<file path="src/rtl/toggle_reg_bank.sv">
// Mode-selectable bank of T flip-flops (toggle / load / T-chain count / masked clear) with change, wrap and event-count status.
// All outputs registered, 1-cycle latency; no backpressure, en=0 freezes the bank.
module toggle_reg_bank #(
  parameter int unsigned          WIDTH     = 8,
  parameter int unsigned          CNT_WIDTH = 16,
  parameter logic [WIDTH-1:0]     RESET_VAL = {WIDTH{1'b0}}
) (
  input  logic                 clk,
  input  logic                 reset,
  input  logic                 en,
  input  logic [1:0]           mode,
  input  logic [WIDTH-1:0]     data,
  output logic [WIDTH-1:0]     data_out,
  output logic                 changed,
  output logic                 tc,
  output logic [CNT_WIDTH-1:0] toggle_cnt
);

  typedef enum logic [1:0] {
    MODE_TOGGLE = 2'b00,
    MODE_LOAD   = 2'b01,
    MODE_COUNT  = 2'b10,
    MODE_CLEAR  = 2'b11
  } mode_e;

  localparam logic [CNT_WIDTH-1:0] CNT_MAX = {CNT_WIDTH{1'b1}};

  mode_e            mode_sel;
  logic [WIDTH-1:0] t_vec;
  logic [WIDTH-1:0] next_q;
  logic             carry;
  logic             next_changed;
  logic             next_tc;

  assign mode_sel = mode_e'(mode);

  // Every mode is expressed as a toggle vector so the bank stays a pure T-flop array.
  always_comb begin
    t_vec = '0;
    carry = 1'b0;
    case (mode_sel)
      MODE_TOGGLE: t_vec = data;
      MODE_LOAD:   t_vec = data_out ^ data;
      MODE_COUNT: begin
        carry = data[0];
        for (int i = 0; i < int'(WIDTH); i++) begin
          t_vec[i] = carry;
          carry    = carry & data_out[i];
        end
      end
      MODE_CLEAR:  t_vec = data_out & data;
      default:     t_vec = '0;
    endcase
  end

  assign next_q       = data_out ^ t_vec;
  assign next_changed = |t_vec;
  assign next_tc      = (mode_sel == MODE_COUNT) && data[0] && (&data_out);

  always_ff @(posedge clk) begin
    if (reset) begin
      data_out   <= RESET_VAL;
      changed    <= 1'b0;
      tc         <= 1'b0;
      toggle_cnt <= '0;
    end else if (!en) begin
      changed <= 1'b0;
      tc      <= 1'b0;
    end else begin
      data_out <= next_q;
      changed  <= next_changed;
      tc       <= next_tc;
      if (next_changed && (toggle_cnt != CNT_MAX)) begin
        toggle_cnt <= toggle_cnt + 1'b1;
      end
    end
  end

endmodule

</file>
<file path="config.mk">
export PLATFORM = ihp-sg13g2
export DESIGN_NAME = toggle_reg_bank
export DESIGN_NICKNAME = d
export VERILOG_FILES = /design/src/rtl/toggle_reg_bank.sv
export SDC_FILE = /design/constraint.sdc
export NUM_CORES = 1
export LEC_CHECK = 0
export BUFFER_PORTS_ARGS = -buffer_cell sg13g2_buf_2
export CAP_MARGIN = 20
export CORE_MARGIN = 20
export CORE_UTILIZATION = 39
export DETAILED_ROUTE_END_ITERATION = 8
export GPL_TIMING_DRIVEN = 0
export MAX_ROUTING_LAYER = Metal4
export PLACE_DENSITY = 0.58
export SYNTH_ARGS = -nofsm -noshare
export SYNTH_HDL_FRONTEND = slang
export SYNTH_SLANG_ARGS = --single-unit
</file>
<file path="constraint.sdc">
create_clock -name clk -period 1.44 [get_ports clk]
set_input_delay 0.216 -clock clk [delete_from_list [all_inputs] [get_ports clk]]
set_output_delay 0.216 -clock clk [all_outputs]
set_load 0.02 [all_outputs]
</file>
==> impl_metrics.ini <==
[clocking]
cts_max_level = 2
ctsRootBufferMaster = buf_4
cts_max_path_buffers = 2
cts_tree = done
clk_latency_ns = 0.20
cts.clk_slew.worst_paths_ns = 0.05
cts_hold_buf = 0
cts-buffers-inserted = 5
cts_sinks = 26

[global_routing]
grt_pass1_wl_um = 12100
use_metal4_pct = 0
metal2_usage_pct = 15.0
antenna_found_initial = 0
grt_max_degree = 9
first_global_vias = 1955
grt.busiest_layer = Metal2
metal3_usage_pct = 9.56
grt.overflow.total = 0
grt.total_usage_pct = 8.31

[drt]
wl_metal3_um = 3350
vias_per_cell = 5.55
routed-wl-metal4_um = 122
initialDrtViolationCount = 114
vias = 1887
wl_per_cell_um = 22.5
drt_first_pass_iters = 4
ant_nets = 0
metal2_length_um = 4180
finalWirelength_um = 7660
drcViolationCount = 0

[floorplan]
fp.dieW_um = 135
die_area_mm2 = 0.0181
die_h_um = 135
rows = 24
ios = 39
core_mm2 = 0.00853
num_tap_cells = 0
initial_core_util_pct = 41.0

[power]
peakVddDrop_uv = 4130
powerDensity_mw_per_mm2 = 352
power.leakage_uw = 0.273
p_total_uw = 1570

[sta]
setup_slack_ns = 0.0171
fmax_ghz = 0.703
report.final.slew_viol_count = 0
hold_viol = 0
grt_setup_unrepaired = true
tightestPinTransition_ns = 0.221
fin_crit_sh_pct = 98.8
fin_crit_ns = 1.42
fin_skew_ns = 0.00535
relSlewSlack_pct = 91.2
finalSetupViolations = 0
drv_fanout = 0

[cells_and_area]
layout-drive-gt1-share_pct = 23.5
fill_cells = 516
area_delta_synth_final_pct = 27.9
multiInputGateArea_mm2 = 0.00202
regArea_mm2 = 0.00129
antenna_cells_inserted = 0
fin_nets = 353

[synth]
synth_ff_type = dfrbpq_1
synth-seq-area-share_pct = 36.4
synth_area_leaders = dfrbpq_1, mux2_1, nor2b_1
synth_area_mm2 = 0.00350
yosysWarnings = 1
synth_most_common_cell = nor2b_1
ys_seq_elements = 26
yosysTopAreaCell = dfrbpq_1
synth_cells = 237
yosysUniqueCellTypes = 29
syn_avg_cell_area_um2 = 14.8
synth_top_area_share_pct = 36.4
ys_top_cells_by_count = nor2b_1, dfrbpq_1, nor2_1, nand2_1

[critical_path]
ff2ff_path_depth = 9
worstPathCellList = buf_2 -> buf_8 -> buf_4 -> xnor2_1 -> mux2_1 -> a221oi_1 -> and4_1 -> buf_8 -> buf_8 -> buf_8 -> a21oi_1 -> mux2_1
crit_path_frequent_cell = buf_8
startpoint_type = primary input
regToRegStartpoint = data_out[1]
rrSetupSlack_ns = 0.08
end_kind = flop
r2r-end = toggle_cnt[7]
startpoint = mode[1]
crit_path_top_delay_cell = and4_1
worstPathArrival_ns = 1.51
path_class = in -> reg
max_stage_delay_ns = 0.22
critPathMaxFanout = 8
cp_data_required_time_ns = 1.52

[run_status]
status = finished clean

[placement]
pre_cts_slack_ns = -0.523
gp_congestion = 0.595
hpwl_um = 5790
numPortBuffers = 36

[hold_path]
holdPathStages = 3
hold_end = toggle_cnt[10]
worstHoldPathType = in -> reg
hp-start = reset

[run]
maxCapViolations = 0
report_power, final:
part	internal, uW	total, uW	switching [uW]
clock network	133	305	172
logic	119	248	128
registers	1000	1020	16.9
placed cells by master, fill, tap and decap left out, types with 6 or more instances in the layout:
cell | netlist | layout
a21oi_1 | 15 | 13
buf_8 | 4 | 8
xnor2_1 | 6 | 6
nand2b_1 | 6 | 6
nand2_1 | 18 | 17
nand3_1 | 9 | 9
a21oi_2 | 4 | 6
inv_1 | 5 | 7
a221oi_1 | 7 | 7
mux2_1 | 15 | 15
and2_1 | 11 | 10
dfrbpq_2 | 0 | 7
buf_1 | 5 | 31
tiehi | 1 | 26
dfrbpq_1 | 26 | 19
o21ai_1 | 11 | 11
nor2_1 | 25 | 25
nor2b_1 | 27 | 25
and4_1 | 6 | 6
buf_4 | 3 | 10
buf_2 | 3 | 42
nand4_1 | 10 | 10
through the flow:
| step | std cells | util, % | TNS [ns] | instance area (um^2) | hold slack (ns) |
|---|---|---|---|---|---|
| 5_1_grt | 340 | 52.4 | -0.316 | 4470 | 0.251 |
| 3_5_place_dp | 312 | 48.1 | -6.37 | 4110 | 0.303 |
| 3_3_place_gp | 298 | 46.9 | -2.04 | 4000 | 0.306 |
| 2_1_floorplan | 262 | - | 0 | 3680 | 0.339 |
| 4_1_cts | 329 | 51.0 | 0 | 4350 | 0.248 |
| 6_report | 340 | 52.4 | 0 | 4470 | 0.258 |
layout make-up:
type / instances / share of cell area, %
timing repair buffer: 71 / 14.7
multi-input combinational: 190 / 45.1
clock buffer: 5 / 1.62
buffer: 15 / 4.71
clock inverter: 2 / 0.244
tie: 26 / 4.22
sequential: 26 / 28.8
inverter: 5 / 0.609
critical path, delay by kind of cell:
kind	cells	cell delay (ns)
AO/OA/AOI/OAI	2	0.20
XOR/XNOR	1	0.10
buffers and inverters	6	0.50
multiplexers	2	0.29
AND/OR/NAND/NOR	1	0.22
per-layer routing:
| layer | share of wire, % | vias to the layer above |
|---|---|---|
| Metal3 | 44 | 21 |
| Metal2 | 55 | 844 |
| Metal1 | - | 1022 |
| Metal5 | 0 | - |
| Metal4 | 1.6 | 0 |
repair_timing:
item | CTS | global route
pin swaps | 9 | 9
resized for setup | 23 | 9
setup buffers | 11 | 14
endpoints found under the setup margin | 15 | 15
registers in the layout, summed over array words and instances, names as in the netlist:
signal      cells
data_out        8
toggle_cnt     16
changed         1
tc              1
worst max path at each step:
stage | end | slack, ns
floorplan | toggle_cnt[12] | 0.10
detailed placement | toggle_cnt[10] | -0.52
global route | toggle_cnt[5] | -0.04
CTS | toggle_cnt[4] | 0.008
finish | toggle_cnt[7] | 0.02
global placement | toggle_cnt[4] | -0.17
kinds of logic (layout without fill, tap and decap cells):
kind of cell / after synthesis / count (layout) / share of synthesized area (%)
multiplexers: 15 / 15 / 7.78
XOR/XNOR: 10 / 10 / 4.15
AND/OR/NAND/NOR: 127 / 127 / 33.3
buffers and inverters: 20 / 98 / 6.54
flip-flops: 26 / 26 / 36.4
other: 1 / 26 / 0.208
AO/OA/AOI/OAI: 38 / 38 / 11.6
Note: power is estimated with default switching activity, not from simulation.
